--- config.mk ---
export PLATFORM = ihp-sg13g2
export DESIGN_NAME = lease_sample_reader_flat
export DESIGN_NICKNAME = d
export VERILOG_FILES = /design/src/rtl/lease_sample_reader_if.sv /design/src/rtl/lease_sample_reader.sv /design/src/flat_wrapper.sv
export SDC_FILE = /design/constraint.sdc
export NUM_CORES = 1
export LEC_CHECK = 0
export BUFFER_PORTS_ARGS = -buffer_cell sg13g2_buf_2
export CELL_PAD_IN_SITES_DETAIL_PLACEMENT = 0
export CELL_PAD_IN_SITES_GLOBAL_PLACEMENT = 1
export CORE_AREA = 25 25 245 248
export CTS_BUF_LIST = sg13g2_buf_4 sg13g2_buf_8
export DETAILED_ROUTE_END_ITERATION = 8
export DIE_AREA = 0 0 270 273
export GPL_ROUTABILITY_DRIVEN = 0
export PLACE_DENSITY_LB_ADDON = 0.1
export SYNTH_ARGS = -nofsm -noshare
export SYNTH_HDL_FRONTEND = slang
export SYNTH_SLANG_ARGS = --single-unit
export TNS_END_PERCENT = 5
--- constraint.sdc ---
create_clock -name clock_i -period 2.7 [get_ports clock_i]
set_clock_uncertainty 0.2 [all_clocks]
set_input_delay 0.405 -clock clock_i [delete_from_list [all_inputs] [get_ports clock_i]]
set_output_delay 0.405 -clock clock_i [all_outputs]
set_load 0.02 [all_outputs]
--- src/rtl/lease_sample_reader_if.sv ---
// Buffer read port and host word stream of the lease sample reader.
interface lease_sample_reader_if #(
    parameter int unsigned BW_ADDR = 13
);
    logic [BW_ADDR-1:0] rd_addr_o;
    logic               rd_en_o;
    logic [31:0]        ref_address_i;
    logic [31:0]        ref_interval_i;
    logic [63:0]        ref_trace_i;
    logic [31:0]        ref_target_i;
    logic [31:0]        data_o;
    logic               valid_o;
    logic               ready_i;
    logic               last_o;

    modport master (
        output rd_addr_o, rd_en_o, data_o, valid_o, last_o,
        input  ref_address_i, ref_interval_i, ref_trace_i, ref_target_i, ready_i
    );

    modport slave (
        input  rd_addr_o, rd_en_o, data_o, valid_o, last_o,
        output ref_address_i, ref_interval_i, ref_trace_i, ref_target_i, ready_i
    );
endinterface

--- src/rtl/lease_sample_reader.sv ---
// Drains the lease sampler BRAMs into a 32-bit valid/ready word stream, then pulses a buffer clear.
// Optional: define LEASE_SAMPLE_READER_CHECKSUM_EN to append an XOR checksum word to each drain.
module lease_sample_reader #(
    parameter int unsigned BW_ADDR      = 13,
    parameter int unsigned READ_LATENCY = 1
) (
    input  logic                  clock_i,
    input  logic                  resetn_i,
    input  logic                  start_i,
    input  logic                  abort_i,
    input  logic [BW_ADDR:0]      used_i,
    output logic                  busy_o,
    output logic                  clear_o,
    output logic [BW_ADDR:0]      entries_o,
    lease_sample_reader_if.master bus
);
    localparam int unsigned   CW        = BW_ADDR + 1;
    localparam logic [CW-1:0] MAX_COUNT = CW'(1) << BW_ADDR;

    typedef enum logic [2:0] {
        ST_IDLE, ST_READ, ST_WAIT, ST_SEND, ST_EMPTY, ST_CSUM, ST_DONE
    } state_t;

    state_t             r_state;
    logic [BW_ADDR-1:0] r_idx;
    logic [BW_ADDR-1:0] r_rd_addr;
    logic [CW-1:0]      r_count;
    logic [CW-1:0]      r_entries;
    logic [1:0]         r_wait;
    logic [2:0]         r_word;
    logic [31:0]        r_intv;
    logic [31:0]        r_tgt;
    logic [63:0]        r_trace;
    logic [31:0]        r_data;
    logic               r_rd_en;
    logic               r_valid;
    logic               r_last;
    logic               r_busy;
    logic               r_clear;
`ifdef LEASE_SAMPLE_READER_CHECKSUM_EN
    logic [31:0]        r_csum;
`endif

    logic               w_more;
    logic [31:0]        w_next;

    assign w_more = ({1'b0, r_idx} + CW'(1)) < r_count;

    // Word that follows the one currently on data_o within an entry.
    always_comb begin
        w_next = r_intv;
        case (r_word)
            3'd1:    w_next = r_trace[31:0];
            3'd2:    w_next = r_trace[63:32];
            3'd3:    w_next = r_tgt;
            default: w_next = r_intv;
        endcase
    end

    always_ff @(posedge clock_i) begin
        if (!resetn_i) begin
            r_state   <= ST_IDLE;
            r_idx     <= '0;
            r_rd_addr <= '0;
            r_count   <= '0;
            r_entries <= '0;
            r_wait    <= '0;
            r_word    <= '0;
            r_intv    <= '0;
            r_tgt     <= '0;
            r_trace   <= '0;
            r_data    <= '0;
            r_rd_en   <= 1'b0;
            r_valid   <= 1'b0;
            r_last    <= 1'b0;
            r_busy    <= 1'b0;
            r_clear   <= 1'b0;
`ifdef LEASE_SAMPLE_READER_CHECKSUM_EN
            r_csum    <= '0;
`endif
        end else begin
            r_rd_en <= 1'b0;
            r_clear <= 1'b0;
            if (abort_i && r_busy) begin
                r_state <= ST_IDLE;
                r_valid <= 1'b0;
                r_last  <= 1'b0;
                r_busy  <= 1'b0;
            end else begin
                case (r_state)
                    // DONE accepts a new start just like IDLE since busy_o is already low.
                    ST_IDLE, ST_DONE: begin
                        r_state <= ST_IDLE;
                        if (start_i && !abort_i) begin
                            r_entries <= '0;
                            r_busy    <= 1'b1;
`ifdef LEASE_SAMPLE_READER_CHECKSUM_EN
                            r_csum    <= '0;
`endif
                            if (used_i != '0) begin
                                r_count   <= (used_i > MAX_COUNT) ? MAX_COUNT : used_i;
                                r_idx     <= '0;
                                r_rd_addr <= '0;
                                r_rd_en   <= 1'b1;
                                r_state   <= ST_READ;
                            end else begin
`ifdef LEASE_SAMPLE_READER_CHECKSUM_EN
                                r_data  <= '0;
                                r_valid <= 1'b1;
                                r_last  <= 1'b1;
                                r_state <= ST_CSUM;
`else
                                r_state <= ST_EMPTY;
`endif
                            end
                        end
                    end
                    ST_READ: begin
                        r_wait  <= '0;
                        r_state <= ST_WAIT;
                    end
                    ST_WAIT: begin
                        if (r_wait == 2'(READ_LATENCY - 1)) begin
                            r_data  <= bus.ref_address_i;
                            r_intv  <= bus.ref_interval_i;
                            r_trace <= bus.ref_trace_i;
                            r_tgt   <= bus.ref_target_i;
                            r_word  <= '0;
                            r_valid <= 1'b1;
                            r_last  <= 1'b0;
                            r_state <= ST_SEND;
                        end else begin
                            r_wait <= r_wait + 2'd1;
                        end
                    end
                    ST_SEND: begin
                        if (bus.ready_i) begin
`ifdef LEASE_SAMPLE_READER_CHECKSUM_EN
                            r_csum <= r_csum ^ r_data;
`endif
                            if (r_word == 3'd4) begin
                                r_entries <= r_entries + CW'(1);
                                r_valid   <= 1'b0;
                                r_last    <= 1'b0;
                                if (w_more) begin
                                    r_idx     <= r_idx + BW_ADDR'(1);
                                    r_rd_addr <= r_idx + BW_ADDR'(1);
                                    r_rd_en   <= 1'b1;
                                    r_state   <= ST_READ;
                                end else begin
`ifdef LEASE_SAMPLE_READER_CHECKSUM_EN
                                    r_data  <= r_csum ^ r_data;
                                    r_valid <= 1'b1;
                                    r_last  <= 1'b1;
                                    r_state <= ST_CSUM;
`else
                                    r_clear <= 1'b1;
                                    r_busy  <= 1'b0;
                                    r_state <= ST_DONE;
`endif
                                end
                            end else begin
                                r_word <= r_word + 3'd1;
                                r_data <= w_next;
`ifdef LEASE_SAMPLE_READER_CHECKSUM_EN
                                r_last <= 1'b0;
`else
                                r_last <= (r_word == 3'd3) && !w_more;
`endif
                            end
                        end
                    end
`ifdef LEASE_SAMPLE_READER_CHECKSUM_EN
                    ST_CSUM: begin
                        if (bus.ready_i) begin
                            r_valid <= 1'b0;
                            r_last  <= 1'b0;
                            r_clear <= 1'b1;
                            r_busy  <= 1'b0;
                            r_state <= ST_DONE;
                        end
                    end
`endif
                    ST_EMPTY: begin
                        r_clear <= 1'b1;
                        r_busy  <= 1'b0;
                        r_state <= ST_DONE;
                    end
                    default: r_state <= ST_IDLE;
                endcase
            end
        end
    end

    assign bus.rd_addr_o = r_rd_addr;
    assign bus.rd_en_o   = r_rd_en;
    assign bus.data_o    = r_data;
    assign bus.valid_o   = r_valid;
    assign bus.last_o    = r_last;
    assign busy_o        = r_busy;
    assign clear_o       = r_clear;
    assign entries_o     = r_entries;
endmodule

--- src/flat_wrapper.sv ---
// flat-port wrapper written by rule: the top's interface ports become plain ports
module lease_sample_reader_flat 
#(
    parameter int unsigned BW_ADDR      = 13,
    parameter int unsigned READ_LATENCY = 1
)
  (clock_i, resetn_i, start_i, abort_i, used_i, busy_o, clear_o, entries_o, bus_rd_addr_o, bus_rd_en_o, bus_data_o, bus_valid_o, bus_last_o, bus_ref_address_i, bus_ref_interval_i, bus_ref_trace_i, bus_ref_target_i, bus_ready_i);
  lease_sample_reader_if #(.BW_ADDR(BW_ADDR)) bus_i ();
  input  logic clock_i;
  input  logic resetn_i;
  input  logic start_i;
  input  logic abort_i;
  input  logic [BW_ADDR:0] used_i;
  output logic busy_o;
  output logic clear_o;
  output logic [BW_ADDR:0] entries_o;
  output wire logic [$bits(bus_i.rd_addr_o)-1:0] bus_rd_addr_o;
  output wire logic [$bits(bus_i.rd_en_o)-1:0] bus_rd_en_o;
  output wire logic [$bits(bus_i.data_o)-1:0] bus_data_o;
  output wire logic [$bits(bus_i.valid_o)-1:0] bus_valid_o;
  output wire logic [$bits(bus_i.last_o)-1:0] bus_last_o;
  input wire logic [$bits(bus_i.ref_address_i)-1:0] bus_ref_address_i;
  input wire logic [$bits(bus_i.ref_interval_i)-1:0] bus_ref_interval_i;
  input wire logic [$bits(bus_i.ref_trace_i)-1:0] bus_ref_trace_i;
  input wire logic [$bits(bus_i.ref_target_i)-1:0] bus_ref_target_i;
  input wire logic [$bits(bus_i.ready_i)-1:0] bus_ready_i;
  assign bus_rd_addr_o = bus_i.rd_addr_o;
  assign bus_rd_en_o = bus_i.rd_en_o;
  assign bus_data_o = bus_i.data_o;
  assign bus_valid_o = bus_i.valid_o;
  assign bus_last_o = bus_i.last_o;
  assign bus_i.ref_address_i = bus_ref_address_i;
  assign bus_i.ref_interval_i = bus_ref_interval_i;
  assign bus_i.ref_trace_i = bus_ref_trace_i;
  assign bus_i.ref_target_i = bus_ref_target_i;
  assign bus_i.ready_i = bus_ready_i;
  lease_sample_reader #(.BW_ADDR(BW_ADDR), .READ_LATENCY(READ_LATENCY)) u_core (.clock_i(clock_i), .resetn_i(resetn_i), .start_i(start_i), .abort_i(abort_i), .used_i(used_i), .busy_o(busy_o), .clear_o(clear_o), .entries_o(entries_o), .bus(bus_i));
endmodule
==> results.py, run 1 <==
metrics = {
    "logic_synthesis": {
        "yosysWarnings": 1,
        "synth_ff_type": "dfrbpq_1",
        "yosys.area.top_type_share_pct": 48.6,
        "yosysSeqAreaShare_pct": 48.6,
        "synth_area_leader_cell": "dfrbpq_1",
        "synthTopCellsByCount": "dfrbpq_1, a21oi_1, nand2_1, nand2b_1, nor2_1",
        "yosysMostFrequentCell": "dfrbpq_1",
        "synthesis.area_um2": 21600,
        "ys_ff_latch": 214,
        "synth_cell_types": 38,
        "synth_area_leaders": "dfrbpq_1, a21oi_1, nand2_1, nand2b_1, nor2_1",
        "synth.avg_cell_area_um2": 15.3,
        "syn_inst": 1413,
    },
    "floorplanning": {
        "die_h_um": 273,
        "row_count": 58,
        "pin_count": 243,
        "design.die.area_um2": 73700,
        "core-area_um2": 48100,
        "die_x_um": 270,
        "tapCellCount": 0,
        "start_util_pct": 44.8,
    },
    "critical_path": {
        "critPathLaunchType": "flip-flop",
        "arrival_ps": 2350,
        "crit_chain": "and3_1, nand4_1, xor2_1, a221oi_1, nand3_1, a221oi_1, buf_1, buf_1, a21o_1",
        "crit_required_ps": 2660,
        "cpMaxStageDelayCell": "nand4_1",
        "path_class": "flip-flop to flip-flop",
        "crit_fanout": 8,
        "max_stage_delay_ps": 340,
        "crit_path_end_kind": "flip-flop",
    },
    "outcome": {
        "status": "finished clean",
    },
    "placement": {
        "io_buffers": 242,
        "dp_hpwl_um": 43200,
    },
    "flow_run": {
        "cap_violations": 0,
    },
    "cells_and_area": {
        "fin_nets": 2113,
        "layout-drive-gt1-share_pct": 15.2,
        "n_fill_cell": 2870,
        "area.growth.synth_to_final_pct": 21.0,
        "insertedDiodeCount": 0,
    },
    "global_route": {
        "grt_use_metal2_pct": 20.3,
        "grtUsagemetal3_pct": 16.9,
        "grt_max_degree": 9,
        "grt_pass1_wl_um": 78400,
        "antenna_found_initial": 0,
        "top_usage_layer": "Metal2",
        "grtUsagemetal4_pct": 0.0177,
        "overflow": 0,
        "grt_pass1_vias": 11500,
        "grt_usage_pct": 9.22,
    },
    "drt": {
        "route.metal4.wl_um": 649,
        "antenna_left": 0,
        "wl_per_cell_um": 27.0,
        "vias": 10700,
        "metal3WireLength_um": 26600,
        "drt_iter0_markers": 584,
        "drcViolationCount": 0,
        "dr.pass1.iters": 5,
        "via_per_inst": 5.55,
        "wl_metal2_um": 25000,
        "wirelength_um": 52300,
    },
    "timing": {
        "post-route-period-util_pct": 88.6,
        "drv_fanout": 0,
        "tightest_slew_ps": 558,
        "drv_slew": 0,
        "period_needed_ps": 2390,
        "setup_viol": 0,
        "maxSlewHeadroom_pct": 77.7,
        "setup_tns_ps": 0,
        "rsz0062_at_grt": "false",
        "fmax_mhz": 418,
        "finalHoldViolCount": 0,
    },
    "cts": {
        "worstSkewPairLatency_ps": 280,
        "postCtsHoldBufs": 0,
        "clkTransAtPathRegs_ps": 40,
        "clock-root-buffer": "buf_8",
        "clock-sinks": 214,
        "cts_buffers": 32,
        "cts_max_level": 2,
        "clk_path_buf_depth": 3,
        "cts_setup_buffers": 0,
        "cts_tree": "built",
        "ctsResizeCount": 0,
    },
    "power": {
        "total_power_mw": 7.00,
        "p_per_area_nw_per_um2": 268,
        "p_leak_nw": 1460,
        "ir_drop_uv": 7300,
    },
    "hold_path": {
        "hold_class": "input pin to flip-flop",
    },
}
cell type report:
cell class	count	area (um^2)	area share [%]
clock buffers	33	778	2.98
clock inverters	2	10.9	0.0417
inverters	23	127	0.487
multi-input cells	1050	9780	37.5
flip-flops and latches	214	10500	40.2
tie cells	214	1550	5.95
repair buffers	399	3350	12.9
state kept, by name, indices dropped and copies added (netlist names):
register / flops
u_core.bus.data_o: 32
u_core.bus.last_o: 1
u_core.bus.rd_en_o: 1
u_core.bus.valid_o: 1
u_core.busy_o: 1
u_core.clear_o: 1
u_core.entries_o: 14
u_core.r_count: 14
u_core.r_idx: 13
u_core.r_intv: 32
u_core.r_state: 3
u_core.r_tgt: 32
u_core.r_trace: 64
u_core.r_wait: 2
u_core.r_word: 3
worst max-delay path, delay by kind of cell, from the launching register on:
family	cells	cell delay [ps]
flops	1	280
compound gates	3	560
xor+xnor	1	170
buf+inv	2	320
simple gates	3	740
placed cells by master, fill, tap and decap left out, drive strengths merged, types with 46 or more instances in the layout:
master,instances
buf,432
nor2,106
a22oi,51
o21ai,64
nand2b,140
nand2,206
nor2b,46
dfrbpq,214
tiehi,214
a21oi,212
nor3,52
metrics by stage:
step / setup WS, ps / hold WS, ps / std cells / util, % / area [um^2]
final: 308 / 96.8 / 1935 / 54.2 / 26100
after global routing: 139 / 63.7 / 1935 / 54.2 / 26100
after CTS: 326 / 72.8 / 1935 / 54.2 / 26100
after detailed placement: 340 / 95.1 / 1900 / 52.6 / 25300
after global placement: 406 / 91.4 / 1900 / 52.6 / 25300
after floorplan: 744 / 73.1 / 1626 / - / 23100
power breakdown:
group / total, mW / internal, mW / switching [mW]
Clock: 1.71 / 0.903 / 0.807
Combinational: 0.724 / 0.326 / 0.398
Sequential: 4.57 / 4.51 / 0.0563
Total: 7.00 / 5.74 / 1.26
worst paths after layout:
kind         slack, ps                start  cells past startpoint                  to
min reg2reg        100    u_core.r_count[4]                      2   u_core.r_count[4]
min                100  bus_ref_trace_i[22]                      3  u_core.r_trace[22]
max reg2reg        310      u_core.r_idx[2]                      9    u_core.r_idx[11]
max                310      u_core.r_idx[2]                      9    u_core.r_idx[11]
per-layer routing:
metal / vias up / share of wire (%)
Metal4: 0 / 1.2
Metal3: 124 / 51
Metal2: 4808 / 48
Metal1: 5803 / -
Metal5: - / 0
logic make-up after synthesis:
family / after synthesis / synth area share, %
XOR/XNOR: 5 / 0.337
buffers and inverters: 148 / 6.01
multiplexers: 35 / 2.94
flip-flops: 214 / 48.6
other: 1 / 0.0337
AND/OR/NAND/NOR: 652 / 25.9
AO/OA/AOI/OAI: 358 / 16.1
Power figures use the tool's default switching activity.
==> inputs of run 2 (changes only) <==
- CTS_BUF_LIST: sg13g2_buf_4 sg13g2_buf_8 -> sg13g2_buf_2
==> run 2 against run 1 <==
  * Via count up 9.9%
  * Clock power shrank 20%
  * Critical path depth is the same
  * Sequential share of layout area decreased by 4.0 points
  * Flip-flop and latch count unchanged
  * Worst setup slack lost 28 ps
  * Count of clock-buffer cells in the layout up 32
  * Non-clock buffer count rose by 174
  * Global-route usage up 0.62 points
  * Utilization up 5.9 points
  * Fmax down 1.1%
  * Power is 3.0% lower
==> results.py, run 2 (synthesized netlist as in run 1, its figures left out) <==
metrics = {
    "global_route": {
        "grtUsagemetal4_pct": 0.118,
        "antenna_found_initial": 1,
        "grt_use_metal2_pct": 22.5,
        "grt_pass1_wl_um": 84000,
        "grt_pass1_vias": 12400,
        "grt_max_degree": 9,
        "grtUsagemetal3_pct": 17.3,
        "grt_usage_pct": 9.85,
        "top_usage_layer": "Metal2",
        "overflow": 0,
    },
    "cells_and_area": {
        "seqCellArea_um2": 10500,
        "layout-drive-gt1-share_pct": 15.3,
        "area.growth.synth_to_final_pct": 34.2,
        "largest_reg_flops": 64,
        "insertedDiodeCount": 0,
        "layout_commonest_cell": "buf_2",
        "final_cell_mix": "buf_2, dfrbpq_1, tiehi",
        "fin_cells": 2177,
        "n_fill_cell": 2651,
        "regMostFlops": "u_core.r_trace",
        "multiInputGateArea_um2": 9780,
        "fin_nets": 2317,
        "final_util_pct": 60.2,
    },
    "timing": {
        "period_needed_ps": 2420,
        "fmax_mhz": 413,
        "rsz0062_at_grt": "false",
        "holdWs_ps": 69.3,
        "drv_fanout": 0,
        "post-route-period-util_pct": 89.6,
        "setup_viol": 0,
        "finalHoldViolCount": 0,
        "maxSlewHeadroom_pct": 78.5,
        "tightest_slew_ps": 539,
        "drv_slew": 0,
        "setup_tns_ps": 0,
    },
    "drt": {
        "wl_per_cell_um": 25.8,
        "vias": 11800,
        "drt_iter0_markers": 784,
        "wirelength_um": 56100,
        "drcViolationCount": 0,
        "dr.pass1.iters": 7,
        "via_per_inst": 5.42,
        "antenna_left": 0,
    },
    "floorplanning": {
        "tapCellCount": 0,
        "core-area_um2": 48100,
        "die_h_um": 273,
        "start_util_pct": 44.8,
        "design.die.area_um2": 73700,
        "row_count": 58,
        "die_x_um": 270,
        "pin_count": 243,
    },
    "critical_path": {
        "arrival_ps": 2550,
        "path_buf_inv": 2,
        "crit_fanout": 8,
        "critPathLaunchType": "flip-flop",
        "path_class": "flip-flop to flip-flop",
        "crit_chain": "and3_1, nand4_1, xor2_1, a221oi_1, nand3_1, a221oi_1, buf_1, buf_1, a21o_1",
        "cpMaxStageDelayCell": "nand4_1",
        "crit_path_end_kind": "flip-flop",
        "worst_path_dominant_cell_family": "simple AND/OR/NAND/NOR gates",
        "crit_required_ps": 2830,
        "max_stage_delay_ps": 350,
    },
    "cts": {
        "clk_path_buf_depth": 3,
        "clock-root-buffer": "buf_2",
        "clock-sinks": 214,
        "ctsResizeCount": 0,
        "worstSkewPairLatency_ps": 460,
        "cts_buffers": 62,
        "cts_max_level": 3,
        "cts_tree": "built",
        "clkTransAtPathRegs_ps": 60,
    },
    "placement": {
        "dp_hpwl_um": 43200,
        "io_buffers": 242,
        "dp_cells": 1900,
    },
    "outcome": {
        "status": "finished clean",
    },
    "power": {
        "combPwrFrac_pct": 13.1,
        "p_leak_nw": 1340,
        "seqPwrFrac_pct": 66.8,
        "p_switching_mw": 1.33,
        "p_per_area_nw_per_um2": 235,
        "ir_drop_uv": 8100,
        "power_frac_clock_pct": 20.1,
        "p_sw_share_pct": 19.6,
        "p_int_mw": 5.46,
    },
    "hold_path": {
        "hold_class": "input pin to flip-flop",
    },
    "flow_run": {
        "cap_violations": 0,
    },
}
[run 2: cell count changes in the layout (fill, tap and decap cells not counted), sizes merged]
| cell | before | now |
|---|---|---|
| dlygate4sd3 | 0 | 174 |
| buf | 432 | 464 |
| inv | 25 | 61 |
[run 2: path summary, 6_finish.rpt]
path	cells after the start	startpoint	slack, ps	to
worst max-delay path	9	u_core.r_idx[2]	280	u_core.r_idx[11]
worst min-delay path	4	used_i[11]	70	u_core.r_count[11]
worst max register to register	9	u_core.r_idx[2]	280	u_core.r_idx[11]
worst min register to register	2	u_core.r_count[4]	110	u_core.r_count[4]
[run 2: final cells by class]
| cell class | count | share of cell area, % |
|---|---|---|
| sequential | 214 | 36.2 |
| multi-input combinational | 1050 | 33.8 |
| timing repair buffer | 573 | 21.4 |
| tie | 214 | 5.36 |
| clock buffer | 65 | 2.04 |
| clock inverter | 38 | 0.758 |
| inverter | 23 | 0.439 |
[run 2: per-layer routing]
layer	vias up	wire, um
Metal1	6233	-
Metal2	5330	27400
Metal3	221	27400
Metal4	9	1320
Metal5	-	66
[run 2: what timing repair did]
action	CTS	global route
setup buffers	0	0
endpoints found under the hold margin	168	9
hold buffers	165	9
[run 2: worst register-to-register path, stage delays in order (launching register included)]
cell	delay (ps)
dfrbpq_1	290
and3_1	270
nand4_1	350
xor2_1	170
a221oi_1	240
nand3_1	140
a221oi_1	190
buf_1	160
buf_1	160
a21o_1	130
[run 2: through the flow]
step | instance area [um^2] | power (mW) | setup WS (ps)
finish | 29000 | 6.80 | 280
global route | 29000 | 7.07 | 120
CTS | 28800 | 6.79 | 311
detailed placement | 25300 | 5.34 | 340
global placement | 25300 | 5.33 | 406
floorplan | 23100 | 5.07 | 744
[run 2: power by group through the flow]
stage / clock network (mW) / registers, mW / logic, mW
after detailed placement: 0 / 4.61 / 0.723
after global placement: 0 / 4.61 / 0.717
after floorplan: 0 / 4.62 / 0.445
final: 1.36 / 4.54 / 0.890
after global routing: 1.54 / 4.54 / 0.982
after CTS: 1.38 / 4.54 / 0.874
